## src/rtl/i2c_pkg.sv

```systemverilog
// Shared encodings for the I2C bit engine: command ops, FSM states and
// the default quarter-period divider.
package i2c_pkg;

  localparam int unsigned QDIV_DEFAULT = 250;

  typedef enum logic [1:0] {
    OP_NONE  = 2'b00,
    OP_WRITE = 2'b01,
    OP_READ  = 2'b10,
    OP_RSVD  = 2'b11
  } op_e;

  typedef enum logic [2:0] {
    ST_IDLE,
    ST_START,
    ST_BIT,
    ST_STOP,
    ST_DONE
  } state_e;

  function automatic logic is_xfer(op_e op);
    return (op == OP_WRITE) || (op == OP_READ);
  endfunction

  // Shared by accept and end-of-START: byte first, then STOP, else finish.
  function automatic state_e next_after_start(op_e op, logic stop);
    if (is_xfer(op)) return ST_BIT;
    if (stop)        return ST_STOP;
    return ST_DONE;
  endfunction

endpackage

```

## src/rtl/i2c_bit_engine_if.sv

```systemverilog
// Command/response channel between the upstream I2C controller FSM and
// the bit engine.
interface i2c_bit_engine_if;
  import i2c_pkg::*;

  logic       cmd_valid;
  logic       cmd_ready;
  op_e        cmd_op;
  logic       cmd_start;
  logic       cmd_stop;
  logic [7:0] cmd_tx_byte;
  logic       cmd_rd_nack;
  logic       done;
  logic [7:0] rx_byte;
  logic       ack_n;
  logic       busy;

  modport master (
    output cmd_valid, cmd_op, cmd_start, cmd_stop, cmd_tx_byte, cmd_rd_nack,
    input  cmd_ready, done, rx_byte, ack_n, busy
  );

  modport slave (
    input  cmd_valid, cmd_op, cmd_start, cmd_stop, cmd_tx_byte, cmd_rd_nack,
    output cmd_ready, done, rx_byte, ack_n, busy
  );

endinterface

```

## src/rtl/i2c_qtick.sv

```systemverilog
// Quarter-period tick generator; the count is pinned at 0 while cleared,
// disabled or held (SCL stretched by a slave).
module i2c_qtick #(
  parameter int unsigned QDIV = 250
) (
  input  logic clk,
  input  logic rst_n,
  input  logic i_clr,
  input  logic i_en,
  input  logic i_hold,
  output logic o_tick
);

  localparam int unsigned CW = (QDIV > 1) ? $clog2(QDIV) : 1;
  localparam logic [CW-1:0] LAST = CW'(QDIV - 1);

  logic [CW-1:0] r_cnt;

  assign o_tick = i_en && !i_hold && !i_clr && (r_cnt == LAST);

  always_ff @(posedge clk or negedge rst_n) begin
    if (!rst_n) begin
      r_cnt <= '0;
    end else if (i_clr || i_hold || !i_en) begin
      r_cnt <= '0;
    end else if (r_cnt == LAST) begin
      r_cnt <= '0;
    end else begin
      r_cnt <= r_cnt + 1'b1;
    end
  end

endmodule

```

## src/rtl/i2c_bit_engine.sv

```systemverilog
// I2C master bit engine: one command = optional START, optional 9-bit byte
// (WRITE or READ), optional STOP. Pads are open-drain (oe = 1 pulls low).
//
// state | meaning
// IDLE  | waiting for command; SCL parked low if last command had no STOP
// START | P0 rel SDA, P1 rel SCL, P2 SDA low, P3 SCL low
// BIT   | 9 bits: P0 SCL low + set SDA, P1 rel SCL, P2 sample, P3 SCL low
// STOP  | P0 both low, P1 rel SCL, P2 rel SDA, P3 bus idle
// DONE  | one-cycle completion pulse
module i2c_bit_engine
  import i2c_pkg::*;
#(
  parameter int unsigned QDIV = QDIV_DEFAULT
) (
  input  logic        clk,
  input  logic        rst_n,
  i2c_bit_engine_if.slave cmd,
  input  logic        scl_i,
  input  logic        sda_i,
  output logic        scl_oe,
  output logic        sda_oe
);

  state_e     r_state, w_state_nxt;
  logic [1:0] r_phase, w_phase_nxt;
  logic [3:0] r_bit,   w_bit_nxt;

  op_e        r_op;
  logic       r_stop;
  logic       r_nack;
  logic       r_scl_park;
  logic [7:0] r_tx;
  logic [7:0] r_shift;
  logic [7:0] r_rx_byte;
  logic       r_ack_n;

  logic       w_busy;
  logic       w_accept;
  logic       w_tick;
  logic       w_hold;
  logic       w_last_phase;
  logic       w_bit_drive;
  logic       w_scl_oe;
  logic       w_sda_oe;

  assign w_busy       = (r_state != ST_IDLE);
  assign w_accept     = cmd.cmd_valid && !w_busy;
  assign w_last_phase = w_tick && (r_phase == 2'd3);
  // Released SCL still read low means a slave is stretching: freeze the phase.
  assign w_hold       = !w_scl_oe && !scl_i &&
                        (r_state inside {ST_START, ST_BIT, ST_STOP});

  i2c_qtick #(.QDIV(QDIV)) u_qtick (
    .clk    (clk),
    .rst_n  (rst_n),
    .i_clr  (w_accept),
    .i_en   (w_busy),
    .i_hold (w_hold),
    .o_tick (w_tick)
  );

  always_ff @(posedge clk or negedge rst_n) begin
    if (!rst_n) begin
      r_state <= ST_IDLE;
      r_phase <= 2'd0;
      r_bit   <= 4'd0;
    end else begin
      r_state <= w_state_nxt;
      r_phase <= w_phase_nxt;
      r_bit   <= w_bit_nxt;
    end
  end

  always_comb begin
    w_state_nxt = r_state;
    w_phase_nxt = r_phase;
    w_bit_nxt   = r_bit;
    case (r_state)
      ST_IDLE: begin
        if (w_accept) begin
          w_phase_nxt = 2'd0;
          w_bit_nxt   = 4'd0;
          w_state_nxt = cmd.cmd_start ? ST_START
                                      : next_after_start(cmd.cmd_op, cmd.cmd_stop);
        end
      end
      ST_START: begin
        if (w_tick) begin
          w_phase_nxt = r_phase + 2'd1;
          if (r_phase == 2'd3) w_state_nxt = next_after_start(r_op, r_stop);
        end
      end
      ST_BIT: begin
        if (w_tick) begin
          w_phase_nxt = r_phase + 2'd1;
          if (r_phase == 2'd3) begin
            if (r_bit == 4'd8) w_state_nxt = r_stop ? ST_STOP : ST_DONE;
            else               w_bit_nxt   = r_bit + 4'd1;
          end
        end
      end
      ST_STOP: begin
        if (w_tick) begin
          w_phase_nxt = r_phase + 2'd1;
          if (r_phase == 2'd3) w_state_nxt = ST_DONE;
        end
      end
      ST_DONE: w_state_nxt = ST_IDLE;
      default: w_state_nxt = ST_IDLE;
    endcase
  end

  always_comb begin
    w_bit_drive = (r_bit == 4'd8) ? ((r_op == OP_READ)  && !r_nack)
                                  : ((r_op == OP_WRITE) && !r_tx[7]);
    w_scl_oe = r_scl_park;
    w_sda_oe = 1'b0;
    case (r_state)
      ST_START: begin
        case (r_phase)
          2'd0:    begin w_scl_oe = r_scl_park; w_sda_oe = 1'b0; end
          2'd1:    begin w_scl_oe = 1'b0;       w_sda_oe = 1'b0; end
          2'd2:    begin w_scl_oe = 1'b0;       w_sda_oe = 1'b1; end
          default: begin w_scl_oe = 1'b1;       w_sda_oe = 1'b1; end
        endcase
      end
      ST_BIT: begin
        w_scl_oe = (r_phase == 2'd0) || (r_phase == 2'd3);
        w_sda_oe = w_bit_drive;
      end
      ST_STOP: begin
        case (r_phase)
          2'd0:    begin w_scl_oe = 1'b1; w_sda_oe = 1'b1; end
          2'd1:    begin w_scl_oe = 1'b0; w_sda_oe = 1'b1; end
          default: begin w_scl_oe = 1'b0; w_sda_oe = 1'b0; end
        endcase
      end
      default: ;
    endcase
  end

  always_ff @(posedge clk or negedge rst_n) begin
    if (!rst_n) begin
      r_op       <= OP_NONE;
      r_stop     <= 1'b0;
      r_nack     <= 1'b0;
      r_scl_park <= 1'b0;
      r_tx       <= 8'h00;
      r_shift    <= 8'h00;
      r_rx_byte  <= 8'h00;
      r_ack_n    <= 1'b0;
    end else begin
      if (w_accept) begin
        r_op   <= cmd.cmd_op;
        r_stop <= cmd.cmd_stop;
        r_nack <= cmd.cmd_rd_nack;
        r_tx   <= cmd.cmd_tx_byte;
      end
      // Sample at the end of P2, after SCL has been high for a full quarter.
      if ((r_state == ST_BIT) && w_tick && (r_phase == 2'd2)) begin
        if (r_bit != 4'd8) begin
          if (r_op == OP_READ) r_shift <= {r_shift[6:0], sda_i};
        end else begin
          if (r_op == OP_WRITE) r_ack_n   <= sda_i;
          if (r_op == OP_READ)  r_rx_byte <= r_shift;
        end
      end
      if ((r_state == ST_BIT) && w_last_phase) r_tx <= {r_tx[6:0], 1'b0};
      if (w_last_phase && ((r_state == ST_START) || (r_state == ST_BIT)))
        r_scl_park <= 1'b1;
      if (w_last_phase && (r_state == ST_STOP))
        r_scl_park <= 1'b0;
    end
  end

  assign scl_oe        = w_scl_oe;
  assign sda_oe        = w_sda_oe;
  assign cmd.cmd_ready = !w_busy;
  assign cmd.busy      = w_busy;
  assign cmd.done      = (r_state == ST_DONE);
  assign cmd.rx_byte   = r_rx_byte;
  assign cmd.ack_n     = r_ack_n;

endmodule

```

## src/flat_wrapper.sv

```systemverilog
// flat-port wrapper written by rule: the top's interface ports become plain ports
module i2c_bit_engine_flat import i2c_pkg::*;
#(
  parameter int unsigned QDIV = QDIV_DEFAULT
)
  (clk, rst_n, scl_i, sda_i, scl_oe, sda_oe, cmd_cmd_valid, cmd_cmd_op, cmd_cmd_start, cmd_cmd_stop, cmd_cmd_tx_byte, cmd_cmd_rd_nack, cmd_cmd_ready, cmd_done, cmd_rx_byte, cmd_ack_n, cmd_busy);
  i2c_bit_engine_if cmd_i ();
  input  logic clk;
  input  logic rst_n;
  input  logic scl_i;
  input  logic sda_i;
  output logic scl_oe;
  output logic sda_oe;
  input wire logic [$bits(cmd_i.cmd_valid)-1:0] cmd_cmd_valid;
  input wire logic [$bits(cmd_i.cmd_op)-1:0] cmd_cmd_op;
  input wire logic [$bits(cmd_i.cmd_start)-1:0] cmd_cmd_start;
  input wire logic [$bits(cmd_i.cmd_stop)-1:0] cmd_cmd_stop;
  input wire logic [$bits(cmd_i.cmd_tx_byte)-1:0] cmd_cmd_tx_byte;
  input wire logic [$bits(cmd_i.cmd_rd_nack)-1:0] cmd_cmd_rd_nack;
  output wire logic [$bits(cmd_i.cmd_ready)-1:0] cmd_cmd_ready;
  output wire logic [$bits(cmd_i.done)-1:0] cmd_done;
  output wire logic [$bits(cmd_i.rx_byte)-1:0] cmd_rx_byte;
  output wire logic [$bits(cmd_i.ack_n)-1:0] cmd_ack_n;
  output wire logic [$bits(cmd_i.busy)-1:0] cmd_busy;
  assign cmd_i.cmd_valid = cmd_cmd_valid;
  assign cmd_i.cmd_op = cmd_cmd_op;
  assign cmd_i.cmd_start = cmd_cmd_start;
  assign cmd_i.cmd_stop = cmd_cmd_stop;
  assign cmd_i.cmd_tx_byte = cmd_cmd_tx_byte;
  assign cmd_i.cmd_rd_nack = cmd_cmd_rd_nack;
  assign cmd_cmd_ready = cmd_i.cmd_ready;
  assign cmd_done = cmd_i.done;
  assign cmd_rx_byte = cmd_i.rx_byte;
  assign cmd_ack_n = cmd_i.ack_n;
  assign cmd_busy = cmd_i.busy;
  i2c_bit_engine #(.QDIV(QDIV)) u_core (.clk(clk), .rst_n(rst_n), .cmd(cmd_i), .scl_i(scl_i), .sda_i(sda_i), .scl_oe(scl_oe), .sda_oe(sda_oe));
endmodule
```

## config.mk

```make
export PLATFORM = ihp-sg13g2
export DESIGN_NAME = i2c_bit_engine_flat
export DESIGN_NICKNAME = d
export VERILOG_FILES = /design/src/rtl/i2c_pkg.sv /design/src/rtl/i2c_bit_engine_if.sv /design/src/rtl/i2c_qtick.sv /design/src/rtl/i2c_bit_engine.sv /design/src/flat_wrapper.sv
export SDC_FILE = /design/constraint.sdc
export NUM_CORES = 1
export LEC_CHECK = 0
export ABC_AREA = 1
export BUFFER_PORTS_ARGS = -buffer_cell sg13g2_buf_2
export CAP_MARGIN = 15
export CORE_MARGIN = 20
export CORE_UTILIZATION = 58
export DETAILED_ROUTE_END_ITERATION = 10
export PLACE_DENSITY = 0.93
export SLEW_MARGIN = 20
export SYNTH_ARGS = -nofsm -noshare
export SYNTH_HDL_FRONTEND = slang
export SYNTH_SLANG_ARGS = --single-unit
```

## constraint.sdc

```tcl
create_clock -name clk -period 1.35 [get_ports clk]
set_input_delay 0.2025 -clock clk [delete_from_list [all_inputs] [get_ports clk]]
set_output_delay 0.2025 -clock clk [all_outputs]
set_load 0.03 [all_outputs]
```

==> implementation parameters, run 1 <==
Parameter                              Value

Cells and area
  Fill cells ... 301
  Commonest cells after routing, fill and taps aside ... nand2_1 (74), dfrbpq_1 (41), buf_2 (37)
  Proportion of layout cells with a drive suffix above 1 ... 23.9%
  Cell Count, Final, Fillers Out ... 380
  Number of nets in the final layout ... 399
  Most common cell after layout, fill and taps aside ... nand2_1
  Area growth, synth to finish ... 19.5%
  Antenna cells ... 0

STA
  Final hold vios ... 0
  Share of the clock period used by the worst path ... 102%
  Final Skew ... 0.00603 ns
  Final number of max-transition violations ... 0
  Final min period ... 1.38 ns
  Final Setup Violations ... 12
  Worst Max-Slew Pin Slew ... 0.230 ns
  Max frequency ... 727 MHz
  Unrepaired setup endpoints after global routing ... true
  Pins over their fanout limit ... 0
  Final hold slack ... 0.132 ns
  Headroom to the max-slew limit ... 90.8%
  Worst Slack Setup Final ... -0.0262 ns

Worst hold path
  Path class of the lowest-slack min-delay path ... in2reg

Global routing
  Antenna violations before repair ... 0
  Global-route usage over all layers ... 6.55%
  Maximum number of pins on one net before global-route repair ... 9
  Global-route wire length before repair ... 11900 um
  Global-route congestion overflow total ... 0
  Vias in the first global route ... 2060

Synthesis
  FF+latch count, synth ... 47
  Avg Synthesized Cell Area ... 14.5 um2
  Distinct cell type count of the synthesized netlist ... 23
  Synthesized net count ... 321
  Synth warn ... 1
  Sequential area share after synthesis ... 52.3%
  Number of instances in the synthesized netlist ... 303
  Post-synthesis cell area ... 4400 um2

Run status
  Failing checks ... setup timing
  Result of the run ... finished with violations

Critical path
  Startpoint kind of the worst setup timing path ... register
  Critical Path Fanout Max ... 7
  Critical path's most frequent cell ... nand2_2
  Cells along the critical path ... inv_4 -> nor3_2 -> nand2_1 -> nand3_1 -> nand2_2 -> nand2_2 -> nand3_1 -> nor2b_2 -> buf_2 -> nand4_1 -> nand2_2
  Type of the worst setup path ... reg2reg
  Worst stage delay on the critical path ... 0.24 ns
  Slowest cell on the critical path ... dfrbpq_2
  Worst EP required ... 1.46 ns
  Data arrival time of the critical path ... 1.48 ns
  Critical Path End Type ... register

Floorplanning
  Effective utilization at floorplan ... 60.9%
  Area of the placeable core ... 7220 um2
  Tapcell count ... 0
  Die area ... 16200 um2
  Number of core rows ... 22
  Height of the die ... 127 um
  Io pins ... 32
  Die boundary width ... 127 um

Clocking
  Clock Pin Slew Worst Setup and Hold Paths ... 0.05 ns
  Maximum clock path buffer count ... 2
  H-tree depth ... 3
  CTS tree ... done
  Number of buffers added by the clock tree synthesis step ... 9
  Clock latency on the worst-skew pair ... 0.23 ns
  Number of sinks handled by clock tree synthesis ... 47
  Clock root buffer ... buf_4

Power and ir drop
  Maximum vdd ir drop ... 0.0111 V
  Leakage component of the power ... 0.159 uW
  Power per cell area ... 809 nW/um2

Route
  Total wire length after detailed routing ... 8240 um
  Count of antenna-violating nets left after detailed routing ... 0
  Length of the first detailed-routing pass in iterations ... 4
  Remaining design rule violation count ... 0
  Initial DRC count ... 90
  Vias/cell ... 5.88
  Via count of the routed design ... 2235
  Post-detailed-route wirelength per cell ... 21.7 um

Placed design
  Placement-stage worst setup slack ... -0.0482 ns
  Routability Congestion ... 0.514
  Placed Cells ... 348
  Port Buf Inserts ... 31
  Dpl hpwl ... 5790 um

Flow run
  Max capacitance violation total ... 0
==> sequential cells by signal (all words and copies together), names as in the netlist <==
register	cells
u_core.r_tx	8
u_core.r_shift	8
u_core.u_qtick.r_cnt	8
u_core.cmd.rx_byte	8
u_core.r_bit	4
u_core.r_op	2
u_core.r_nack	1
u_core.r_state	3
u_core.r_scl_park	1
u_core.r_phase	2
u_core.cmd.ack_n	1
u_core.r_stop	1
==> metal layers <==
metal	up-vias	wire (um)	share of wire, %	GRT usage (%)
Metal3	73	3330	40	9.96
Metal2	989	4590	56	16.7
Metal1	1173	-	-	-
Metal4	0	319	3.9	0.414
Metal5	-	0	0	0
==> repair_timing <==
item	4_1_cts	5_1_grt
setup buffers	3	19
hold buffers	0	0
resized for setup	9	35
endpoints found under the setup margin	18	32
pin swaps	1	11
==> power breakdown <==
| part | total, uW | switching, uW | internal, uW |
|---|---|---|---|
| Combinational | 1330 | 791 | 535 |
| Clock | 539 | 292 | 247 |
| Sequential | 2390 | 127 | 2260 |
==> metrics by stage <==
| step | area [um2] | TNS [ns] | utilization (%) | total power [uW] |
|---|---|---|---|---|
| floorplan | 4400 | 0 | - | 3120 |
| CTS | 5000 | 0 | 69.1 | 4040 |
| finish | 5260 | -0.136 | 72.8 | 4260 |
| global route | 5260 | -2.53 | 72.8 | 4470 |
| detailed placement | 4820 | -0.593 | 66.6 | 3500 |
| global placement | 4820 | 0 | 66.6 | 3460 |
==> path summary, 6_finish.rpt <==
path | slack, ns | depth (start not counted) | from | to
max | -0.03 | 11 | u_core.r_state[0] | u_core.cmd.rx_byte[0]
min | 0.13 | 3 | cmd_cmd_tx_byte[0] | u_core.r_tx[0]
max reg2reg | -0.03 | 11 | u_core.r_state[0] | u_core.cmd.rx_byte[0]
min reg2reg | 0.29 | 1 | u_core.u_qtick.r_cnt[0] | u_core.u_qtick.r_cnt[0]
max in group asynchronous | 0.76 | 3 | rst_n | u_core.u_qtick.r_cnt[5]
min in group asynchronous | 0.33 | 2 | rst_n | u_core.cmd.rx_byte[2]
==> synth_stat cells <==
master	instances	area, um2
nor3_2	2	32.7
nor2b_2	1	12.7
nand3b_1	3	38.1
nand2_1	88	639
nand2b_1	4	36.3
a21oi_1	5	45.4
nor2_2	1	10.9
and2_1	1	9.07
o21ai_1	9	81.6
nand3_1	27	245
nand2_2	3	32.7
buf_1	5	36.3
buf_2	6	54.4
mux2_1	1	18.1
nand4_1	14	152
nor2_1	23	167
inv_2	1	7.26
nor2b_1	9	81.6
dfrbpq_1	47	2300
xnor2_1	4	58.1
a21oi_2	1	14.5
inv_1	30	163
nor3_1	18	163
==> worst max-delay path, delay by kind of cell (launching register included) <==
family,cells,cell delay [ns]
AND/OR/NAND/NOR,9,0.83
flip-flops,1,0.24
buffers and inverters,2,0.18
==> cell type report <==
type	instances	area [um2]	share of cell area, %
inverter	31	180	3.42
multi-input combinational	214	1910	36.3
sequential	47	2310	44.0
clock buffer	9	131	2.48
clock inverter	1	5.44	0.104
timing repair buffer	78	719	13.7
==> cells by family (layout without fill, tap and decap cells) <==
| kind of cell | Yosys count | after routing | synth area share, % |
|---|---|---|---|
| AND/OR/NAND/NOR | 194 | 194 | 36.8 |
| flip-flops | 47 | 47 | 52.3 |
| buffers and inverters | 42 | 119 | 5.94 |
| AO/OA/AOI/OAI | 15 | 15 | 3.22 |
| XOR/XNOR | 4 | 4 | 1.32 |
| multiplexers | 1 | 1 | 0.412 |
(Power assumes the default switching activity.)
==> inputs of run 2 (changes only) <==
--- a/config.mk
+++ b/config.mk
@@ -12,6 +12,7 @@
 export CORE_UTILIZATION = 58
 export DETAILED_ROUTE_END_ITERATION = 10
 export PLACE_DENSITY = 0.93
+export SKIP_LAST_GASP = 1
 export SLEW_MARGIN = 20
 export SYNTH_ARGS = -nofsm -noshare
 export SYNTH_HDL_FRONTEND = slang
==> run 2 against run 1 <==
Effect of this change:
- the flow still finishes with violations (setup timing)
- total power shrank 0.25%
- global-route usage is the same
- clock power shrank 0.7%
- sequential power is essentially flat
- worst hold slack gained 0.0031 ns
- combinational power is essentially flat
- critical endpoint unchanged
- largest power group unchanged
==> implementation parameters, run 2 (same netlist as run 1, synthesis figures left out) <==
Parameter                              Value

Floorplanning
  Effective utilization at floorplan ... 60.9% (unchanged)
  Die boundary width ... 127 um (unchanged)
  Height of the die ... 127 um (unchanged)
  Area of the placeable core ... 7220 um2 (unchanged)
  Io pins ... 32 (unchanged)
  Tapcell count ... 0 (unchanged)
  Die area ... 16200 um2 (unchanged)
  Number of core rows ... 22 (unchanged)

Route
  Remaining design rule violation count ... 0 (unchanged)
  Total wire length after detailed routing ... 8420 um (+2.1%)
  Post-detailed-route wirelength per cell ... 22.3 um (+2.7%)
  Length of the first detailed-routing pass in iterations ... 4 (unchanged)
  Count of antenna-violating nets left after detailed routing ... 0 (unchanged)
  Via count of the routed design ... 2230 (-0.22%)
  Initial DRC count ... 93 (+3.3%)
  Vias/cell ... 5.90 (+0.30%)

Clocking
  Clock root buffer ... buf_4
  Hold_buf cts ... 0 (unchanged)
  Number of buffers added by the clock tree synthesis step ... 9 (unchanged)
  Clock latency on the worst-skew pair ... 0.23 ns (about the same)
  Number of sinks handled by clock tree synthesis ... 47 (unchanged)
  Maximum clock path buffer count ... 2 (unchanged)
  H-tree depth ... 3 (unchanged)
  Clock Pin Slew Worst Setup and Hold Paths ... 0.05 ns (about the same)
  CTS tree ... done

Cells and area
  Commonest cells after routing, fill and taps aside ... nand2_1 (74), dfrbpq_1 (40), buf_2 (37)
  Most common cell after layout, fill and taps aside ... nand2_1
  Proportion of layout cells with a drive suffix above 1 ... 24.1% (+0.13 points)
  Antenna cells ... 0 (unchanged)
  Fill cells ... 316 (+5.0%)
  Number of nets in the final layout ... 397 (-0.50%)
  Area growth, synth to finish ... 19.0%
  Post-route core utilization ... 72.5% (-0.25 points)

Run status
  Failing checks ... setup timing
  Result of the run ... finished with violations

Power and ir drop
  Part of the power in registers ... 56.3% (about the same)
  Share of power burned in combinational logic ... 31.1% (about the same)
  Maximum vdd ir drop ... 0.0110 V (-1.6%)
  Sum of internal, switching and leakage power ... 4250 uW (-0.25%)
  Clock network fraction of total power ... 12.6% (about the same)
  Leakage component of the power ... 0.158 uW (-1.1%)
  Switching power as a share of total power ... 28.5% (+0.081 points)
  Power per cell area ... 810 nW/um2 (about the same)
  Cell-internal power ... 3030 uW (-0.36%)
  Total net switching power ... 1210 uW (about the same)

STA
  Worst Max-Slew Pin Slew ... 0.228 ns (-0.00126 ns)
  Final hold vios ... 0 (unchanged)
  Worst Slack Setup Final ... -0.0466 ns (-0.0204 ns)
  Headroom to the max-slew limit ... 90.9% (about the same)
  Max frequency ... 716 MHz (-1.5%)
  Final number of max-transition violations ... 0 (unchanged)
  Pins over their fanout limit ... 0 (unchanged)
  Final hold slack ... 0.135 ns (+0.00306 ns)
  Share of the clock period used by the worst path ... 103% (+1.5 points)
  Final Skew ... 0.00449 ns (-0.00154 ns)
  Final Setup Violations ... 16 (+4)
  Unrepaired setup endpoints after global routing ... true
  Final min period ... 1.40 ns (+0.0204 ns)

Critical path
  Reg-to-reg slack, setup ... -0.05 ns (-0.02 ns)
  Critical path's most frequent cell ... nand2_2
  Type of the worst setup path ... reg2reg
  Worst EP required ... 1.46 ns (about the same)
  Critical Path Fanout Max ... 7 (unchanged)
  Critical Path End Type ... register
  Slowest cell on the critical path ... dfrbpq_2
  Data arrival time of the critical path ... 1.50 ns (+0.02 ns)
  Kind of cell with the highest combined delay on the critical path ... simple AND/OR/NAND/NOR gates
  Startpoint kind of the worst setup timing path ... register
  Cells along the critical path ... inv_4 -> nor3_2 -> nand2_1 -> nand3_1 -> nand2_2 -> nand2_2 -> nand3_1 -> nor2b_2 -> buf_2 -> nand4_1 -> nand2_2
  Worst stage delay on the critical path ... 0.24 ns (about the same)
  Buf/Inv on CP ... 2 (unchanged)

Global routing
  Maximum number of pins on one net before global-route repair ... 9 (unchanged)
  Global-route usage over all layers ... 6.55% (unchanged)
  Global-route wire length before repair ... 11900 um (unchanged)
  Vias in the first global route ... 2060 (unchanged)
  Antenna violations before repair ... 0 (unchanged)
  Global-route congestion overflow total ... 0 (unchanged)

Placed design
  Port Buf Inserts ... 31 (unchanged)
  Routability Congestion ... 0.514 (unchanged)
  Dpl hpwl ... 5790 um (unchanged)

Worst hold path
  Path class of the lowest-slack min-delay path ... in2reg

Flow run
  Max capacitance violation total ... 0 (unchanged)
-- run 2: changes by cell type in the layout (fill, tap and decap cells not counted) --
cell,before,now
buf_1,33,31
dfrbpq_1,41,40
nand2b_1,3,4
dfrbpq_2,6,7
nand2b_2,1,0
-- run 2: final timing paths --
check	startpoint	to	cells after the start
min reg2reg	u_core.u_qtick.r_cnt[0]	u_core.u_qtick.r_cnt[0]	1
max in group asynchronous	rst_n	u_core.u_qtick.r_cnt[5]	3
min in group asynchronous	rst_n	u_core.cmd.rx_byte[2]	2
max reg2reg	u_core.r_state[0]	u_core.cmd.rx_byte[0]	11
max	u_core.r_state[0]	u_core.cmd.rx_byte[0]	11
min	cmd_cmd_tx_byte[0]	u_core.r_tx[0]	3
-- run 2: what timing repair did --
item | CTS | global route
pin swaps | 0 | 16
setup endpoints to repair | 18 | 38
setup buffers | 3 | 17
resized for setup | 8 | 36
-- run 2: worst reg2reg max path: stages, from the launching register on --
cell and delay, ns:
dfrbpq_2 0.24, inv_4 0.04, nor3_2 0.15, nand2_1 0.09, nand3_1 0.07, nand2_2 0.07, nand2_2 0.04, nand3_1 0.09
nor2b_2 0.13, buf_2 0.15, nand4_1 0.14, nand2_2 0.06
-- run 2: per-layer routing --
metal   share of wire [%]  up-vias  wire length [um]  track usage (%)
Metal1                  -     1166                 -                -
Metal2                 55      974              4650             16.7
Metal3                 39       88              3290             9.96
Metal4                5.4        2               458            0.384
Metal5               0.26        -                22                0
-- run 2: power groups by stage --
stage | registers, uW | clock network, uW | logic [uW]
finish | 2390 | 535 | 1320
global route | 2420 | 593 | 1450
CTS | 2370 | 545 | 1130
detailed placement | 2390 | 0 | 1110
global placement | 2380 | 0 | 1080
floorplan | 2360 | 0 | 753
-- run 2: layout make-up --
| cell class | instances | area (um2) | area share, % |
|---|---|---|---|
| clock inverters | 1 | 5.44 | 0.104 |
| clock buffers | 9 | 131 | 2.49 |
| multi-input cells | 214 | 1910 | 36.4 |
| inverters | 31 | 180 | 3.43 |
| flip-flops and latches | 47 | 2320 | 44.2 |
| repair buffers | 76 | 704 | 13.4 |
-- run 2: per-stage QoR --
stage,cell area (um2),setup slack (ns),std cells,setup TNS (ns)
global route,5240,-0.153,378,-4.44
CTS,4990,-0.00376,361,-0.00376
finish,5240,-0.0466,378,-0.355
floorplan,4400,0.0666,303,0
global placement,4820,0.0680,348,0
detailed placement,4820,-0.0482,348,-0.593
==> inputs of run 3 (changes only) <==
--- a/config.mk
+++ b/config.mk
@@ -5,13 +5,12 @@
 export SDC_FILE = /design/constraint.sdc
 export NUM_CORES = 1
 export LEC_CHECK = 0
-export ABC_AREA = 1
 export BUFFER_PORTS_ARGS = -buffer_cell sg13g2_buf_2
 export CAP_MARGIN = 15
 export CORE_MARGIN = 20
-export CORE_UTILIZATION = 58
+export CORE_UTILIZATION = 57
 export DETAILED_ROUTE_END_ITERATION = 10
-export PLACE_DENSITY = 0.93
+export PLACE_DENSITY = 0.92
 export SKIP_LAST_GASP = 1
 export SLEW_MARGIN = 20
 export SYNTH_ARGS = -nofsm -noshare
==> run 3 against run 2 <==
Effect of this change:
- critical path depth fell by 4
- worst hold slack improved by 0.0012 ns
- highest routed layer is now Metal4
- clock power rose by 12%
- critical endpoint is now u_core.cmd.rx_byte[3]
- final area fell by 3.6%
- clock-buffer cell count rose by 6
- flip-flop and latch count did not move
- core utilization fell by 1.8 points
- total power fell by 0.51%
- first-iteration DRC count rose by 13%
- largest power group unchanged
- worst setup slack improved by 0.0098 ns
- the run still ends with setup timing unresolved
- via count fell by 16%
- cell count fell by 18%
==> implementation parameters, run 3 <==
Parameter                              Value

Run status
  Result of the run ... finished with violations
  Failing checks ... setup timing

Power and ir drop
  Power per cell area ... 836 nW/um2 (+3.2%)
  Sum of internal, switching and leakage power ... 4220 uW (-0.51%)
  Maximum vdd ir drop ... 0.0214 V (+96%)
  Leakage component of the power ... 0.160 uW (+1.7%)

Route
  Remaining design rule violation count ... 0 (unchanged)
  Initial DRC count ... 105 (+13%)
  Vias/cell ... 6.07 (+2.9%)
  Count of antenna-violating nets left after detailed routing ... 0 (unchanged)
  Length of the first detailed-routing pass in iterations ... 4 (unchanged)
  Metal3 Routed Length ... 3160 um (-3.7%)
  Uppermost signal routing layer after detailed routing ... Metal4
  Via count of the routed design ... 1882 (-16%)
  Post-detailed-route wirelength per cell ... 23.6 um (+6.1%)
  Total wire length after detailed routing ... 7320 um (-13%)
  Total routed wire length on the Metal2 layer ... 3910 um (-16%)
  Routed length on Metal4 ... 249 um (-46%)

Placed design
  Port Buf Inserts ... 31 (unchanged)
  Placement-stage worst setup slack ... -0.00835 ns (+0.0399 ns)
  Routability Congestion ... 0.510 (-0.70%)
  Placed Cells ... 282 (-19%)
  Post-Place Cell Area ... 4690 um2 (-2.6%)
  Dpl hpwl ... 5560 um (-3.9%)

Worst hold path
  Worst Min Path Start ... cmd_cmd_tx_byte[0]
  Path class of the lowest-slack min-delay path ... in2reg
  Hold worst-path end ... u_core.r_tx[0]
  Depth of the worst hold-timing path ... 3 (unchanged)

Synthesis
  Number of instances in the synthesized netlist ... 236 (-22%)
  Largest family of logic cells by synthesized area ... simple AND/OR/NAND/NOR gates
  Compound-cell area share of the yosys netlist ... 9.73% (+6.5 points)
  Synthesized net count ... 254 (-21%)
  Xor/xnor cell area share of the yosys netlist ... 3.40% (+2.1 points)
  Post-synthesis cell area ... 4270 um2 (-3.1%)
  Multiplexer fraction of the synthesized cell area ... 8.08% (+7.7 points)
  Sequential area share after synthesis ... 54.0% (+1.7 points)
  Synth top area share ... 54.0% (+1.7 points)
  Commonest cells post-synth ... dfrbpq_1 (47), nand2_1 (34), mux2_1 (19), nor2_1 (19), nand3_1 (10)
  Cell types occupying the most area after synthesis ... dfrbpq_1 (54%), mux2_1 (8.1%), nand2_1 (5.8%)
  Most frequent cell after synthesis ... dfrbpq_1
  Top flip-flop cell by instance count after synthesis ... dfrbpq_1
  Avg Synthesized Cell Area ... 18.1 um2 (+24%)
  Synth warn ... 1 (unchanged)
  Most area-hungry cell type in the Yosys netlist ... dfrbpq_1
  Distinct cell type count of the synthesized netlist ... 29 (+26%)
  FF+latch count, synth ... 47 (unchanged)
  Post-synthesis simple-gate area fraction ... 22.5% (-14 points)

STA
  Worst Slack Setup Final ... -0.0368 ns (+0.00976 ns)
  Final number of max-transition violations ... 0 (unchanged)
  Worst Max-Slew Pin Slew ... 0.235 ns (+0.00690 ns)
  Headroom to the max-slew limit ... 90.6% (-0.28 points)
  Final Setup Violations ... 9 (-7)
  Share of the clock period used by the worst path ... 103% (-0.72 points)
  Pins over their fanout limit ... 0 (unchanged)
  Final hold vios ... 0 (unchanged)
  Final min period ... 1.39 ns (-0.00976 ns)
  Max frequency ... 721 MHz (+0.70%)
  Unrepaired setup endpoints after global routing ... true
  Final Skew ... 0.00834 ns (+0.00385 ns)

Cells and area
  Sequential cell area ... 2320 um2 (+0.16%)
  Total non-filler cell area in the finished layout ... 5050 um2 (-3.6%)
  Post-route core utilization ... 70.7% (-1.8 points)
  Proportion of layout cells with a drive suffix above 1 ... 22.3% (-1.8 points)
  Antenna cells ... 0 (unchanged)
  Cell Count, Final, Fillers Out ... 310 (-18%)
  Number of nets in the final layout ... 323 (-19%)
  Most common cell after layout, fill and taps aside ... dfrbpq_1
  Commonest cells after routing, fill and taps aside ... dfrbpq_1 (38), buf_2 (36), nand2_1 (34)
  Area occupied by multi-input gates ... 1910 um2 (+0.29%)
  Area growth, synth to finish ... 18.5%
  Fill cells ... 328 (+3.8%)

Critical path
  Worst r2r dst ... u_core.cmd.rx_byte[3]
  Worst Reg2Reg Path Length in Cells ... 7 (-4)
  Worst EP required ... 1.46 ns (about the same)
  Startpoint kind of the worst setup timing path ... register
  Critical Path Fanout Max ... 8 (+1)
  Type of the worst setup path ... reg2reg
  Critical Path End Type ... register
  Data arrival time of the critical path ... 1.50 ns (about the same)
  Launch instance of the worst register-to-register path ... u_core.u_qtick.r_cnt[3]
  Reg-to-reg slack, setup ... -0.04 ns (about the same)

Clocking
  Number of sinks handled by clock tree synthesis ... 47 (unchanged)
  Clock root buffer ... buf_4
  H-tree depth ... 3 (unchanged)
  Clock Pin Slew Worst Setup and Hold Paths ... 0.05 ns (about the same)
  Maximum clock path buffer count ... 2 (unchanged)
  Number of buffers added by the clock tree synthesis step ... 9 (unchanged)
  CTS tree ... done
  Hold_buf cts ... 0 (unchanged)
  Clock latency on the worst-skew pair ... 0.23 ns (about the same)

Floorplanning
  Height of the die ... 127 um (-0.48%)
  Area of the placeable core ... 7150 um2 (-1.1%)
  Tapcell count ... 0 (unchanged)
  Number of core rows ... 22 (unchanged)
  Die boundary width ... 127 um (-0.48%)
  Die area ... 16000 um2 (-0.96%)
  Io pins ... 32 (unchanged)
  Effective utilization at floorplan ... 59.7% (-1.2 points)

Global routing
  Global-route usage over all layers ... 6.44% (-0.10 points)
  Antenna violations before repair ... 0 (unchanged)
  Vias in the first global route ... 1900 (-7.8%)
  Maximum number of pins on one net before global-route repair ... 9 (unchanged)
  Global-route wire length before repair ... 11400 um (-4.2%)
  Global-route congestion overflow total ... 0 (unchanged)

Flow run
  Max capacitance violation total ... 0 (unchanged)
-- run 3: changes by cell type after synthesis, moves of 5 or more --
cell     previous run  this run
nand2_1            88        34
inv_1              30         7
mux2_1              1        19
nand3_1            27        10
nor3_1             18         5
nand4_1            14         4
a21o_1              0         9
a22oi_1             0         9
and2_1              1         6
buf_2               6         1
nor2b_1             9         4
-- run 3: critical path, stage by stage, from the launching register on --
cell and delay, ns:
dfrbpq_2 0.20, nand3_1 0.17, nor3_2 0.15, nand4_1 0.14, buf_2 0.13, nor4_2 0.18
buf_8 0.13, mux2_1 0.16
-- run 3: through the flow --
stage	hold slack (ns)	TNS, ns
finish	0.137	-0.252
global route	0.119	-1.01
CTS	0.129	-0.0270
detailed placement	0.283	-0.0104
global placement	0.276	0
floorplan	0.265	0
-- run 3: how the worst max path moves through the flow --
stage	start	to	slack, ns	cells after the start
2_1_floorplan	u_core.u_qtick.r_cnt[6]	u_core.cmd.rx_byte[0]	0.004	5
3_3_place_gp	u_core.u_qtick.r_cnt[0]	u_core.cmd.rx_byte[2]	0.04	6
3_5_place_dp	u_core.u_qtick.r_cnt[6]	u_core.cmd.rx_byte[3]	-0.008	6
4_1_cts	u_core.r_bit[2]	sda_oe	-0.03	7
5_1_grt	u_core.r_bit[2]	sda_oe	-0.13	7
6_report	u_core.u_qtick.r_cnt[3]	u_core.cmd.rx_byte[3]	-0.04	7
-- run 3: power breakdown --
| part | switching, uW | internal, uW |
|---|---|---|
| registers | 155 | 2270 |
| logic | 695 | 509 |
| clock network | 302 | 297 |
| total | 1150 | 3070 |
-- run 3: logic make-up (layout without fill, tap and decap cells) --
family | after synthesis | in the layout
xor gates and xnor gates | 10 | 10
AOI/OAI and AO/OA | 38 | 38
buffers and inverters | 15 | 89
muxes | 19 | 19
and+or+nand+nor | 107 | 107
DFF | 47 | 47
-- run 3: final cells by class --
type / instances / area share (%)
Sequential cell: 47 / 45.9
Clock buffer: 15 / 3.45
Clock inverter: 1 / 0.108
Multi-Input combinational cell: 174 / 37.8
Timing Repair Buffer: 66 / 11.9
Inverter: 7 / 0.862
-- run 3: repair_timing --
item,in CTS,in global routing
setup buffers,2,10
gates resized for setup,5,17
pin swaps,1,7
setup endpoints to repair,9,33
cloned,0,0
endpoints found under the hold margin,0,0
-- run 3: routing by layer --
metal,up-vias,track usage [%]
Metal5,-,0
Metal4,0,0
Metal3,48,10.2
Metal2,827,16.4
Metal1,1007,-
